===== config.mk =====
export PLATFORM = asap7
export DESIGN_NAME = wled_stream
export DESIGN_NICKNAME = d
export VERILOG_FILES = /design/src/rtl/wled_stream.sv
export SDC_FILE = /design/constraint.sdc
export NUM_CORES = 1
export LEC_CHECK = 0
export BUFFER_PORTS_ARGS = -buffer_cell BUFx3_ASAP7_75t_R
export CAP_MARGIN = 20
export CORE_MARGIN = 1.5
export CORE_UTILIZATION = 65
export CORNER = TC
export DETAILED_ROUTE_END_ITERATION = 16
export PLACE_DENSITY = 0.91
export SLEW_MARGIN = 0
export SYNTH_ARGS = -nofsm -noshare
export SYNTH_HDL_FRONTEND = slang
export SYNTH_SLANG_ARGS = --single-unit

===== constraint.sdc =====
# times in ps, capacitances in fF
create_clock -name clk -period 540 [get_ports clk]
set_input_delay 54 -clock clk [delete_from_list [all_inputs] [get_ports clk]]
set_output_delay 54 -clock clk [all_outputs]
set_load 10 [all_outputs]

===== src/rtl/wled_stream.sv =====
// wled_stream: WS2812/SK6812 strip driver.
//
// Captures per-LED green/red/blue/white enable bits and a brightness level
// once per frame. Each LED becomes a 24-bit (GRB or RGB) or 32-bit (+white)
// word, sent MSB first with WS281x pulse-width timing. A data-low latch gap
// follows every frame.
//
// Ports:
//   clk        system clock
//   rst_n      synchronous active-low reset
//   enable     1 = stream frames back to back; 0 = park in latch after the frame
//   level      brightness byte sent for every enabled channel
//   green/red/blue/white  per-LED channel enables (white ignored when RGBW=0)
//   data       strip serial data
//   busy       high for every cycle in which pixel bits are being sent
//   frame_done one-cycle pulse on the first latch cycle after a frame
module wled_stream #(
  parameter int CLK_MHZ     = 27,
  parameter int NUM_LEDS    = 1,
  parameter int COLOR_ORDER = 0,
  parameter int RGBW        = 0,
  parameter int T0H_NS      = 400,
  parameter int T1H_NS      = 800,
  parameter int TBIT_NS     = 1250,
  parameter int RESET_US    = 60
) (
  input  logic                clk,
  input  logic                rst_n,
  input  logic                enable,
  input  logic [7:0]          level,
  input  logic [NUM_LEDS-1:0] green,
  input  logic [NUM_LEDS-1:0] red,
  input  logic [NUM_LEDS-1:0] blue,
  input  logic [NUM_LEDS-1:0] white,
  output logic                data,
  output logic                busy,
  output logic                frame_done
);

  localparam int T0H_CYC  = CLK_MHZ * T0H_NS / 1000;
  localparam int T1H_CYC  = CLK_MHZ * T1H_NS / 1000;
  localparam int TBIT_CYC = CLK_MHZ * TBIT_NS / 1000;
  localparam int RST_CYC  = CLK_MHZ * RESET_US;
  localparam int BPL      = 24 + 8 * RGBW;

  localparam int LAT_W = (RST_CYC > 1) ? $clog2(RST_CYC) : 1;
  localparam int BC_W  = (TBIT_CYC > 1) ? $clog2(TBIT_CYC) : 1;
  localparam int BI_W  = $clog2(BPL);
  localparam int LED_W = (NUM_LEDS > 1) ? $clog2(NUM_LEDS) : 1;

  localparam logic [LAT_W-1:0] LAT_LAST  = LAT_W'(RST_CYC - 1);
  localparam logic [BC_W-1:0]  TBIT_LAST = BC_W'(TBIT_CYC - 1);
  localparam logic [BC_W-1:0]  T0H_LEN   = BC_W'(T0H_CYC);
  localparam logic [BC_W-1:0]  T1H_LEN   = BC_W'(T1H_CYC);
  localparam logic [BI_W-1:0]  BIT_FIRST = BI_W'(BPL - 1);
  localparam logic [LED_W-1:0] LED_LAST  = LED_W'(NUM_LEDS - 1);

  generate
    if (T1H_CYC >= TBIT_CYC || T0H_CYC == 0) begin : g_bad_timing
      $error("wled_stream: timing needs T0H_CYC > 0 and T1H_CYC < TBIT_CYC");
    end
  endgenerate

  typedef enum logic {LATCH = 1'b0, SEND = 1'b1} state_t;

  state_t              state_q, state_d;
  logic [LAT_W-1:0]    lat_cnt_q, lat_cnt_d;
  logic [BC_W-1:0]     bit_cyc_q, bit_cyc_d;
  logic [BI_W-1:0]     bit_idx_q, bit_idx_d;
  logic [LED_W-1:0]    led_q, led_d;
  logic [LED_W-1:0]    led_nxt;
  logic [BPL-1:0]      word_q, word_d;
  logic [NUM_LEDS-1:0] g_q, g_d, r_q, r_d, b_q, b_d, w_q, w_d;
  logic [7:0]          lvl_q, lvl_d;
  logic                done_q, done_d;
  logic [BC_W-1:0]     high_len;

  // Builds one LED's wire word: colour bytes in wire order, then white.
  // The 32-bit staging word is shifted down so a 24-bit build drops the
  // (always zero) white byte.
  function automatic logic [BPL-1:0] compose(input logic g, input logic r,
                                             input logic b, input logic w,
                                             input logic [7:0] lv);
    logic [7:0]  gb, rb, bb, wb;
    logic [31:0] full;
    gb   = g ? lv : 8'h00;
    rb   = r ? lv : 8'h00;
    bb   = b ? lv : 8'h00;
    wb   = (RGBW != 0 && w) ? lv : 8'h00;
    full = (COLOR_ORDER == 0) ? {gb, rb, bb, wb} : {rb, gb, bb, wb};
    return BPL'(full >> (32 - BPL));
  endfunction

  always_ff @(posedge clk) begin
    if (!rst_n) begin
      state_q   <= LATCH;
      lat_cnt_q <= '0;
      bit_cyc_q <= '0;
      bit_idx_q <= '0;
      led_q     <= '0;
      word_q    <= '0;
      g_q       <= '0;
      r_q       <= '0;
      b_q       <= '0;
      w_q       <= '0;
      lvl_q     <= '0;
      done_q    <= 1'b0;
    end else begin
      state_q   <= state_d;
      lat_cnt_q <= lat_cnt_d;
      bit_cyc_q <= bit_cyc_d;
      bit_idx_q <= bit_idx_d;
      led_q     <= led_d;
      word_q    <= word_d;
      g_q       <= g_d;
      r_q       <= r_d;
      b_q       <= b_d;
      w_q       <= w_d;
      lvl_q     <= lvl_d;
      done_q    <= done_d;
    end
  end

  always_comb begin
    state_d   = state_q;
    lat_cnt_d = lat_cnt_q;
    bit_cyc_d = bit_cyc_q;
    bit_idx_d = bit_idx_q;
    led_d     = led_q;
    word_d    = word_q;
    g_d       = g_q;
    r_d       = r_q;
    b_d       = b_q;
    w_d       = w_q;
    lvl_d     = lvl_q;
    done_d    = 1'b0;
    led_nxt   = led_q + LED_W'(1);
    high_len  = word_q[BPL-1] ? T1H_LEN : T0H_LEN;

    // Outputs decode the current state directly so data rises on the very
    // first SEND cycle and drops on the cycle a reset is taken.
    busy       = (state_q == SEND);
    data       = (state_q == SEND) && (bit_cyc_q < high_len);
    frame_done = done_q;

    case (state_q)
      LATCH: begin
        if (lat_cnt_q == LAT_LAST) begin
          // Counter saturates here until enable is seen.
          if (enable) begin
            state_d   = SEND;
            g_d       = green;
            r_d       = red;
            b_d       = blue;
            w_d       = white;
            lvl_d     = level;
            // LED 0 is built from the live inputs since the snapshot
            // registers are only being loaded on this same edge.
            word_d    = compose(green[0], red[0], blue[0], white[0], level);
            bit_cyc_d = '0;
            bit_idx_d = BIT_FIRST;
            led_d     = '0;
          end
        end else begin
          lat_cnt_d = lat_cnt_q + LAT_W'(1);
        end
      end
      SEND: begin
        if (bit_cyc_q == TBIT_LAST) begin
          bit_cyc_d = '0;
          if (bit_idx_q == '0) begin
            bit_idx_d = BIT_FIRST;
            if (led_q == LED_LAST) begin
              state_d   = LATCH;
              lat_cnt_d = '0;
              led_d     = '0;
              done_d    = 1'b1;
            end else begin
              led_d  = led_nxt;
              word_d = compose(g_q[led_nxt], r_q[led_nxt], b_q[led_nxt],
                               w_q[led_nxt], lvl_q);
            end
          end else begin
            bit_idx_d = bit_idx_q - BI_W'(1);
            word_d    = {word_q[BPL-2:0], 1'b0};
          end
        end else begin
          bit_cyc_d = bit_cyc_q + BC_W'(1);
        end
      end
      default: state_d = LATCH;
    endcase
  end

endmodule


==> run metrics, run 1 <==
Top FF cell, synth DFFHQNx1; largest net degree at the start of global routing 53; Placeable Area between 60 and 70 um2; fmax 2530 MHz; PwrDens 3970 mW/mm2; H-tree depth 2; number of global-route vias before repair between 2000 and 3000; post-route ant nets 0; Final setup viols 0; Ys Warns 1; clock skew 6.35 ps; total area of sequential cells approximately 15 um2; Die Y 11.2 um; total track usage 0.0710; WP buf/inv 1; hold path cells 2; share of the synthesized area in the top cell type 0.336; Initial DRC Count approximately 180; clock sinks 50; async set-reset flop share out of synthesis 0; area of the multi-input gates around 24 um2; Vias per Instance just over 8; reg2reg path depth 6; DRT M2 WL 262 um; Avg WL per Cell between 1.5 and 2 um; Seq/Total Area, Yosys 0.336; Area Growth Syn to Fin 2.79%; Hold Crit Class in2reg; top-count cell post-synth DFFHQNx1; M4 routed WL 72 um; post-DP HPWL about 460 um; Critical Path RT 585 ps; Netlist cell types 35; DR vias just over 3000; post-cts resize count 0; Final Core Density 0.699; FF-to-FF setup slack 145 ps; crit start category flop; RePlAce Congestion approximately 0.55; CP max stage delay between 80 and 90 ps; Worst setup EP type flop; die area between 100 and 150 um2; post-route minimum period ~400 ps; RSZ-0062 raised after global routing no; Yosys reg bits 50; clock insertion delay at the later pin of the skew report 59 ps; first-pass GRT wire length approximately 1.2 mm; Residual DRC 0; leading area contributor after synthesis DFFHQNx1; mapped cell area about 43 um2; share of layout cells above drive strength 1 0.358; hold buffers post-CTS 0; IO buf count 16; DRT Pass-1 Iters 4; hold slack final roughly 23 ps; setup_tns 0 ps; Worst path top cell family by delay compound AO/OA/AOI/OAI gates; CTS max path bufs 2; Root Driver BUFx2; Die X between 10 and 15 um; maximum fanout along the worst path 31; Worst path depth 6; cell count after synthesis 327; total CTS buffers 5; dominant cells by area after synthesis DFFHQNx1 (34%), AO211x2 (11%), OA211x2 (9.4%), AO32x1 (7.3%), INVx1 (4.9%); Setup CP Type reg2reg; routed wire length slightly above 700 um; IO Count 18; synth cell count leaders DFFHQNx1 (50), INVx1 (49), OA211x2 (35); Worst-Margin Slew about 160 ps; Leakage 42.3 nW; Mean Syn Cell Area 0.133 um2; diode count 0; Net count, final 335; worst relative slew slack 0.496; Max Cap Viol 0; Fin. Hold Viols 0; Syn Nets ~340; Layout fillers 322; DR WL M3 about 370 um; pins over their slew limit 0; crit-path cells AND4x1 -> AND3x2 -> NAND2x1 -> BUFx3 -> AOI21x1 -> OA211x2; Worst-path clk slew roughly 48 ps; standard-cell rows 29; slowest CP cell DFFHQNx1; Setup Buffers After CTS 0; clock tree from TritonCTS built; WP data arrival ~440 ps; Peak VDD IR approximately 1200 uV; Tcrit/Tclk final 0.732; status complete, no violations; GR Overflow Total 0; Initial Utilization 0.680
[layer usage]
layer,vias up,part of all wire,GRT usage
M1,1204,-,-
M2,1660,0.36,0.162
M3,200,0.51,0.148
M4,18,0.099,0.0158
M5,0,0.026,0.0163
M6,0,0,0
M7,-,0,0
[registers in the layout, summed over array words and instances, names as in the netlist]
| name | count |
|---|---|
| word_q | 24 |
| bit_cyc_q | 6 |
| lvl_q | 1 |
| busy | 1 |
| frame_done | 1 |
| lat_cnt_q | 11 |
| b_q | 1 |
| bit_idx_q | 5 |
[logic make-up (layout without fill, tap and decap cells)]
logic type	after synthesis	count (layout)	share of synthesized area
simple gates	73	73	0.158
flops	50	50	0.336
xor+xnor	2	2	0.00739
buf+inv	82	76	0.116
compound gates	120	120	0.382
[power breakdown]
part           internal, mW  switching, mW
registers             0.109       0.000717
clock network        0.0195         0.0372
logic               0.00548        0.00531
[worst register-to-register path, delay by kind of cell, from the launching register on]
family	cells	stage delay [ps]
AOI/OAI and AO/OA	2	146
buffers and inverters	1	52
DFF	1	89
and+or+nand+nor	3	97
[cells in the final DEF, fill, tap and decap left out, drive strengths merged, types with 6 or more instances in the layout]
| cell | instances |
|---|---|
| OR3 | 7 |
| OA21 | 9 |
| INV | 51 |
| AND3 | 13 |
| NOR2 | 9 |
| DFFHQN | 50 |
| OR4 | 6 |
| AO211 | 20 |
| AND2 | 12 |
| AO21 | 7 |
| AO32 | 27 |
| NAND2 | 7 |
| BUF | 25 |
| OA211 | 35 |
| AO221 | 6 |
[through the flow]
stage	power, mW	setup WS (ps)	area [um2]	cells
floorplan	0.122	227	43.4	327
global placement	0.125	158	43.9	371
detailed placement	0.126	155	43.9	371
CTS	0.177	148	44.6	379
global route	0.181	130	44.6	379
finish	0.177	145	44.6	379
[layout make-up]
type	instances	area share
Sequential cell	50	0.327
Clock buffer	6	0.0127
Clock inverter	2	0.00425
Inverter	49	0.0480
Timing Repair Buffer	19	0.0372
Multi-Input combinational cell	195	0.533
Tap cell	58	0.0379
[path summary, 6_finish.rpt]
path / from / end
max: bit_cyc_q[0]$_SDFFE_PN0P_ / word_q[14]$_SDFFE_PN0P_
min: level[2] / lvl_q[2]$_SDFFE_PN0P_
max reg2reg: bit_cyc_q[0]$_SDFFE_PN0P_ / word_q[14]$_SDFFE_PN0P_
min reg2reg: lat_cnt_q[10]$_SDFFE_PN0P_ / lat_cnt_q[10]$_SDFFE_PN0P_
No activity file was read; power rests on OpenSTA's default activity.
==> inputs of run 2 (changes only) <==
CORE_UTILIZATION = 61   (was 65)
PLACE_DENSITY = 0.87   (was 0.91)
clock period = 400 ps   (was 540 ps; I/O delays follow)
==> run metrics, run 2 (same netlist as run 1, synthesis figures left out) <==
DRT M2 WL 262 um (unchanged); routed wire length 735 um (was 727 um); Fin. Hold Viols 0 (unchanged); clock sinks 50 (unchanged); first-pass GRT wire length 1.21 mm (was 1.22 mm); Die X 11.4 um (was 11.2 um); fmax 2920 MHz (was 2530 MHz); die area 131 um2 (was 125 um2); Layout fillers 307 (was 322); Final Core Density 0.661 (was 0.699); GR Overflow Total 0 (unchanged); status complete, no violations (unchanged); post-route minimum period 342 ps (was 395 ps); setup_tns 0 ps (unchanged); Hold Crit Class in2reg (unchanged); maximum fanout along the worst path 21 (was 31); DRT Pass-1 Iters 4 (unchanged); CTS max path bufs 2 (unchanged); Worst setup EP type flop (unchanged); IO Count 18 (unchanged); CP max stage delay 89 ps (about the same); clock insertion delay at the later pin of the skew report 59 ps (about the same); Max Cap Viol 0 (unchanged); post-DP HPWL 482 um (was 462 um); RSZ-0062 raised after global routing no (unchanged); worst relative slew slack 0.578 (was 0.496); H-tree depth 2 (unchanged); Placeable Area 68.2 um2 (was 63.8 um2); DR WL M3 373 um (unchanged); Setup Buffers After CTS 0 (unchanged); WP data arrival 400 ps (was 440 ps); total area of sequential cells 14.6 um2 (unchanged); Avg WL per Cell 1.91 um (was 1.92 um); Setup CP Type reg2reg (unchanged); Vias per Instance 8.11 (was 8.13); pins over their slew limit 0 (unchanged); Leakage 43.3 nW (was 42.3 nW); hold buffers post-CTS 0 (unchanged); post-route ant nets 0 (unchanged); RePlAce Congestion 0.518 (was 0.550); hold path start level[2] (unchanged); number of global-route vias before repair 2688 (was 2739); Worst setup startpoint bit_cyc_q[0]$_SDFFE_PN0P_ (unchanged); PwrDens 5430 mW/mm2 (was 3970 mW/mm2); Residual DRC 0 (unchanged); Worst R2R Start bit_cyc_q[0]$_SDFFE_PN0P_ (unchanged); Worst-path clk slew 46 ps (was 48 ps); WP buf/inv 1 (unchanged); most common cell after layout, fill and taps aside DFFHQNx1 (unchanged); Tcrit/Tclk final 0.856 (was 0.732); DR vias 3124 (was 3082); diode count 0 (unchanged); IO buf count 16 (unchanged); clock tree from TritonCTS built (unchanged); Critical Path RT 457 ps (was 585 ps); Root Driver BUFx2 (unchanged); total CTS buffers 5 (unchanged); M4 routed WL 73 um (was 72 um); crit-path cells AND4x1 -> AND3x2 -> NAND2x1 -> BUFx3 -> AO221x1 -> OA211x2 (was AND4x1 -> AND3x2 -> NAND2x1 -> BUFx3 -> AOI21x1 -> OA211x2); Final setup viols 0 (unchanged); area of the multi-input gates 23.8 um2 (unchanged); Worst path top cell family by delay simple AND/OR/NAND/NOR gates (was compound AO/OA/AOI/OAI gates); commonest cells after routing, fill and taps aside DFFHQNx1 (50), INVx1 (49), OA211x2 (35), AO32x1 (27), BUFx3 (23) (was DFFHQNx1 (50), INVx1 (49), OA211x2 (35), AO32x1 (27), AO211x2 (20)); standard-cell rows 30 (was 29); post-cts resize count 0 (unchanged); crit start category flop (unchanged); Worst-Margin Slew 135 ps (was 161 ps); Peak VDD IR 2460 uV (was 1210 uV); max FFs per register 24 (unchanged); Initial Utilization 0.636 (was 0.680); Die Y 11.4 um (was 11.2 um); Area Growth Syn to Fin 3.93% (was 2.79%); Largest Register word_q (unchanged); FF-to-FF setup slack 58 ps (was 145 ps); largest net degree at the start of global routing 53 (unchanged); largest registers word_q (24), lat_cnt_q (11), bit_cyc_q (6) (unchanged); clock skew 6.71 ps (was 6.35 ps); share of layout cells above drive strength 1 0.366 (was 0.358); Net count, final 339 (was 335); slowest CP cell DFFHQNx1 (unchanged); Initial DRC Count 162 (was 175); total track usage 0.0660 (was 0.0710)
run 2: changes by cell type in the layout (fill, tap and decap cells not counted), sizes merged:
cell	change
BUF	+5
INV	-1
run 2: final timing paths:
kind	end	depth (start not counted)
worst max-delay path	word_q[0]$_SDFFE_PN0P_	6
worst min-delay path	lvl_q[2]$_SDFFE_PN0P_	2
worst max register to register	word_q[0]$_SDFFE_PN0P_	6
worst min register to register	bit_idx_q[4]$_SDFFE_PN0P_	2
run 2: layout make-up:
type                       count  share of cell area
inverter                      49              0.0475
clock buffer                   7              0.0171
timing repair buffer          23              0.0446
tap                           60              0.0388
multi-input combinational    195               0.527
clock inverter                 1             0.00162
sequential                    50               0.323
run 2: worst reg2reg max path, delay by kind of cell, from the launching register on:
kind,cells,stage delay (ps)
AND/OR/NAND/NOR,3,122
AO/OA/AOI/OAI,2,74
flip-flops,1,89
buffers and inverters,1,57
run 2: report_power, final:
| group | switching, mW | internal (mW) |
|---|---|---|
| clock network | 0.0474 | 0.0348 |
| registers | 0.00101 | 0.147 |
| logic | 0.00713 | 0.00739 |
| total | 0.0555 | 0.189 |
run 2: stage by stage:
step	power (mW)	cells	instance area [um2]	hold slack, ps	setup slack [ps]
finish	0.245	385	45.1	11.3	57.6
global route	0.249	385	45.1	6.64	52.5
CTS	0.245	385	45.1	9.40	61.2
detailed placement	0.169	377	44.3	70.1	66.8
global placement	0.169	377	44.3	69.1	69.2
floorplan	0.165	327	43.4	51.6	87.0
run 2: metal layers:
metal,track usage,share of wire
M7,0,0
M6,0,0
M5,0.0203,0.033
M4,0.0170,0.099
M3,0.133,0.51
M2,0.149,0.36
==> inputs of run 3 (changes only) <==
CELL_PAD_IN_SITES_DETAIL_PLACEMENT = 0   (was default)
CELL_PAD_IN_SITES_GLOBAL_PLACEMENT = 1   (was default)
CORE_UTILIZATION = 25   (was 61)
PLACE_DENSITY = 0.53   (was 0.87)
==> run metrics, run 3 (same netlist as run 1, synthesis figures left out) <==
total track usage 0.0431 (was 0.0660); post-route ant nets 0 (unchanged); Setup CP Type reg2reg (unchanged); Worst R2R Start lat_cnt_q[1]$_SDFFE_PN0P_ (was bit_cyc_q[0]$_SDFFE_PN0P_); status complete, no violations (unchanged); Peak VDD IR 1440 uV (was 2460 uV); switching pwr 0.0596 mW (was 0.0555 mW); Largest Register word_q (unchanged); crit-path cells OR2x2 -> OR5x1 -> OR4x1 -> BUFx3 -> NAND2x1 -> OA211x2 (was AND4x1 -> AND3x2 -> NAND2x1 -> BUFx3 -> AO221x1 -> OA211x2); Post-DP Area 45.5 um2 (was 44.3 um2); Initial DRC Count 89 (was 162); WP data arrival 409 ps (was 400 ps); Die Y 16.2 um (was 11.4 um); Die X 16.2 um (was 11.4 um); WP buf/inv 1 (unchanged); Gate power share 0.061 (was 0.059); setup_tns 0 ps (unchanged); CTS max path bufs 2 (unchanged); Root Driver BUFx4 (was BUFx2); number of global-route vias before repair 2801 (was 2688); design area 46.2 um2 (was 45.1 um2); clock sinks 50 (unchanged); PwrDens 5280 mW/mm2 (was 5430 mW/mm2); post-placement worst setup slack 42.9 ps (was 66.8 ps); IO buf count 16 (unchanged); die area 262 um2 (was 131 um2); Placeable Area 170 um2 (was 68.2 um2); Tcrit/Tclk final 0.903 (was 0.856); clock skew 4.41 ps (was 6.71 ps); final worst setup slack 38.8 ps (was 57.6 ps); hold path start level[2] (unchanged); Worst-path clk slew 28 ps (was 46 ps); Critical Path RT 448 ps (was 457 ps); hold buffers post-CTS 0 (unchanged); DR vias 3075 (was 3124); Worst R2R End bit_idx_q[0]$_SDFFE_PN0P_ (was word_q[0]$_SDFFE_PN0P_); RePlAce Congestion 0.527 (was 0.518); max FFs per register 24 (unchanged); Residual DRC 0 (unchanged); Area Growth Syn to Fin 6.52% (was 3.93%); share of layout cells above drive strength 1 0.368 (was 0.366); total CTS buffers 5 (unchanged); maximum fanout along the worst path 32 (was 21); largest net degree at the start of global routing 53 (unchanged); largest registers word_q (24), lat_cnt_q (11), bit_cyc_q (6) (unchanged); CP max stage delay 72 ps (was 89 ps); part of the power in registers 0.609 (was 0.605); diode count 0 (unchanged); Max Cap Viol 0 (unchanged); GR Overflow Total 0 (unchanged); Worst-Margin Slew 123 ps (was 135 ps); Hold EP lvl_q[2]$_SDFFE_PN0P_ (unchanged); post-DP HPWL 574 um (was 482 um); RSZ-0062 raised after global routing no (unchanged); Hold Crit Class in2reg (unchanged); H-tree depth 2 (unchanged); Setup Buffers After CTS 0 (unchanged); Worst setup EP type flop (unchanged); Vias per Instance 7.29 (was 8.11); worst relative slew slack 0.616 (was 0.578); clock insertion delay at the later pin of the skew report 60 ps (was 59 ps); Net count, final 340 (was 339); Leakage 43.6 nW (was 43.3 nW); reg2reg path depth 6 (unchanged); post-cts resize count 0 (unchanged); Initial Utilization 0.255 (was 0.636); commonest cells after routing, fill and taps aside DFFHQNx1 (50), INVx1 (49), OA211x2 (35), AO32x1 (27), BUFx3 (23) (unchanged); slowest CP cell DFFHQNx1 (unchanged); Internal Power 0.184 mW (was 0.189 mW); FF-to-FF setup slack 39 ps (was 58 ps); DRT Pass-1 Iters 4 (unchanged); routed wire length 920 um (was 735 um); Avg WL per Cell 2.18 um (was 1.91 um); pins over their slew limit 0 (unchanged); Worst path top cell family by delay simple AND/OR/NAND/NOR gates (unchanged); clock tree from TritonCTS built (unchanged); Final setup viols 0 (unchanged); Fin. Hold Viols 0 (unchanged); IO Count 18 (unchanged); fmax 2770 MHz (was 2920 MHz); Clock Power Share 0.330 (was 0.336); most common cell after layout, fill and taps aside DFFHQNx1 (unchanged); Sw Ratio 0.244 (was 0.227); hold path cells 2 (unchanged); first-pass GRT wire length 1.47 mm (was 1.21 mm); crit start category flop (unchanged); post-route minimum period 361 ps (was 342 ps); standard-cell rows 48 (was 30)
==> run 3: cell types whose count changed in the layout (fill, tap and decap cells not counted), sizes merged <==
| cell | change |
|---|---|
| INV | +1 |
==> run 3: worst max-delay path by stage <==
stage                              start                         to  slack, ps  cells past startpoint
2_1_floorplan  lat_cnt_q[1]$_SDFFE_PN0P_    word_q[23]$_SDFFE_PN0P_         87                      7
3_3_place_gp   lat_cnt_q[1]$_SDFFE_PN0P_  bit_idx_q[0]$_SDFFE_PN0P_         44                      6
3_5_place_dp   lat_cnt_q[1]$_SDFFE_PN0P_  bit_idx_q[0]$_SDFFE_PN0P_         43                      6
4_1_cts        lat_cnt_q[1]$_SDFFE_PN0P_  bit_idx_q[0]$_SDFFE_PN0P_         40                      6
5_1_grt        lat_cnt_q[1]$_SDFFE_PN0P_  bit_idx_q[1]$_SDFFE_PN0P_         29                      6
6_report       lat_cnt_q[1]$_SDFFE_PN0P_  bit_idx_q[0]$_SDFFE_PN0P_         39                      6
==> run 3: routing by layer <==
| metal | wire length, um | global-route usage | share of wire | vias up |
|---|---|---|---|---|
| M6 | 0 | 0 | 0 | 0 |
| M1 | - | - | - | 1214 |
| M3 | 438 | 0.0819 | 0.48 | 139 |
| M4 | 59 | 0.0134 | 0.064 | 16 |
| M5 | 19 | 0.00985 | 0.021 | 0 |
| M2 | 402 | 0.104 | 0.44 | 1706 |
| M7 | 0 | 0 | 0 | - |
==> run 3: per-stage QoR <==
stage	power (mW)	instances	utilization	hold slack, ps
after detailed placement	0.170	414	0.267	70.8
after global routing	0.251	422	0.272	11.2
final	0.244	422	0.272	14.4
after CTS	0.247	422	0.272	12.5
after global placement	0.170	414	0.267	70.5
after floorplan	0.165	327	-	51.6
==> run 3: final cells by class <==
type	count	area (um2)
clock buffers	6	0.627
clock inverters	2	0.146
repair buffers	24	2.16
well taps	96	2.80
multi-input cells	195	23.8
flip-flops and latches	50	14.6
fillers	753	124
inverters	49	2.14
==> run 3: worst register-to-register path, stage delays in order, from the launching register on <==
cell	delay [ps]
DFFHQNx1	72
OR2x2	36
OR5x1	55
OR4x1	47
BUFx3	51
NAND2x1	53
OA211x2	37
==> run 3: power by group through the flow <==
stage,Combinational [mW],Sequential (mW),Clock (mW)
2_1_floorplan,0.00982,0.155,0
3_3_place_gp,0.0151,0.155,0
3_5_place_dp,0.0151,0.155,0
4_1_cts,0.0152,0.148,0.0833
5_1_grt,0.0159,0.148,0.0867
6_report,0.0150,0.148,0.0805
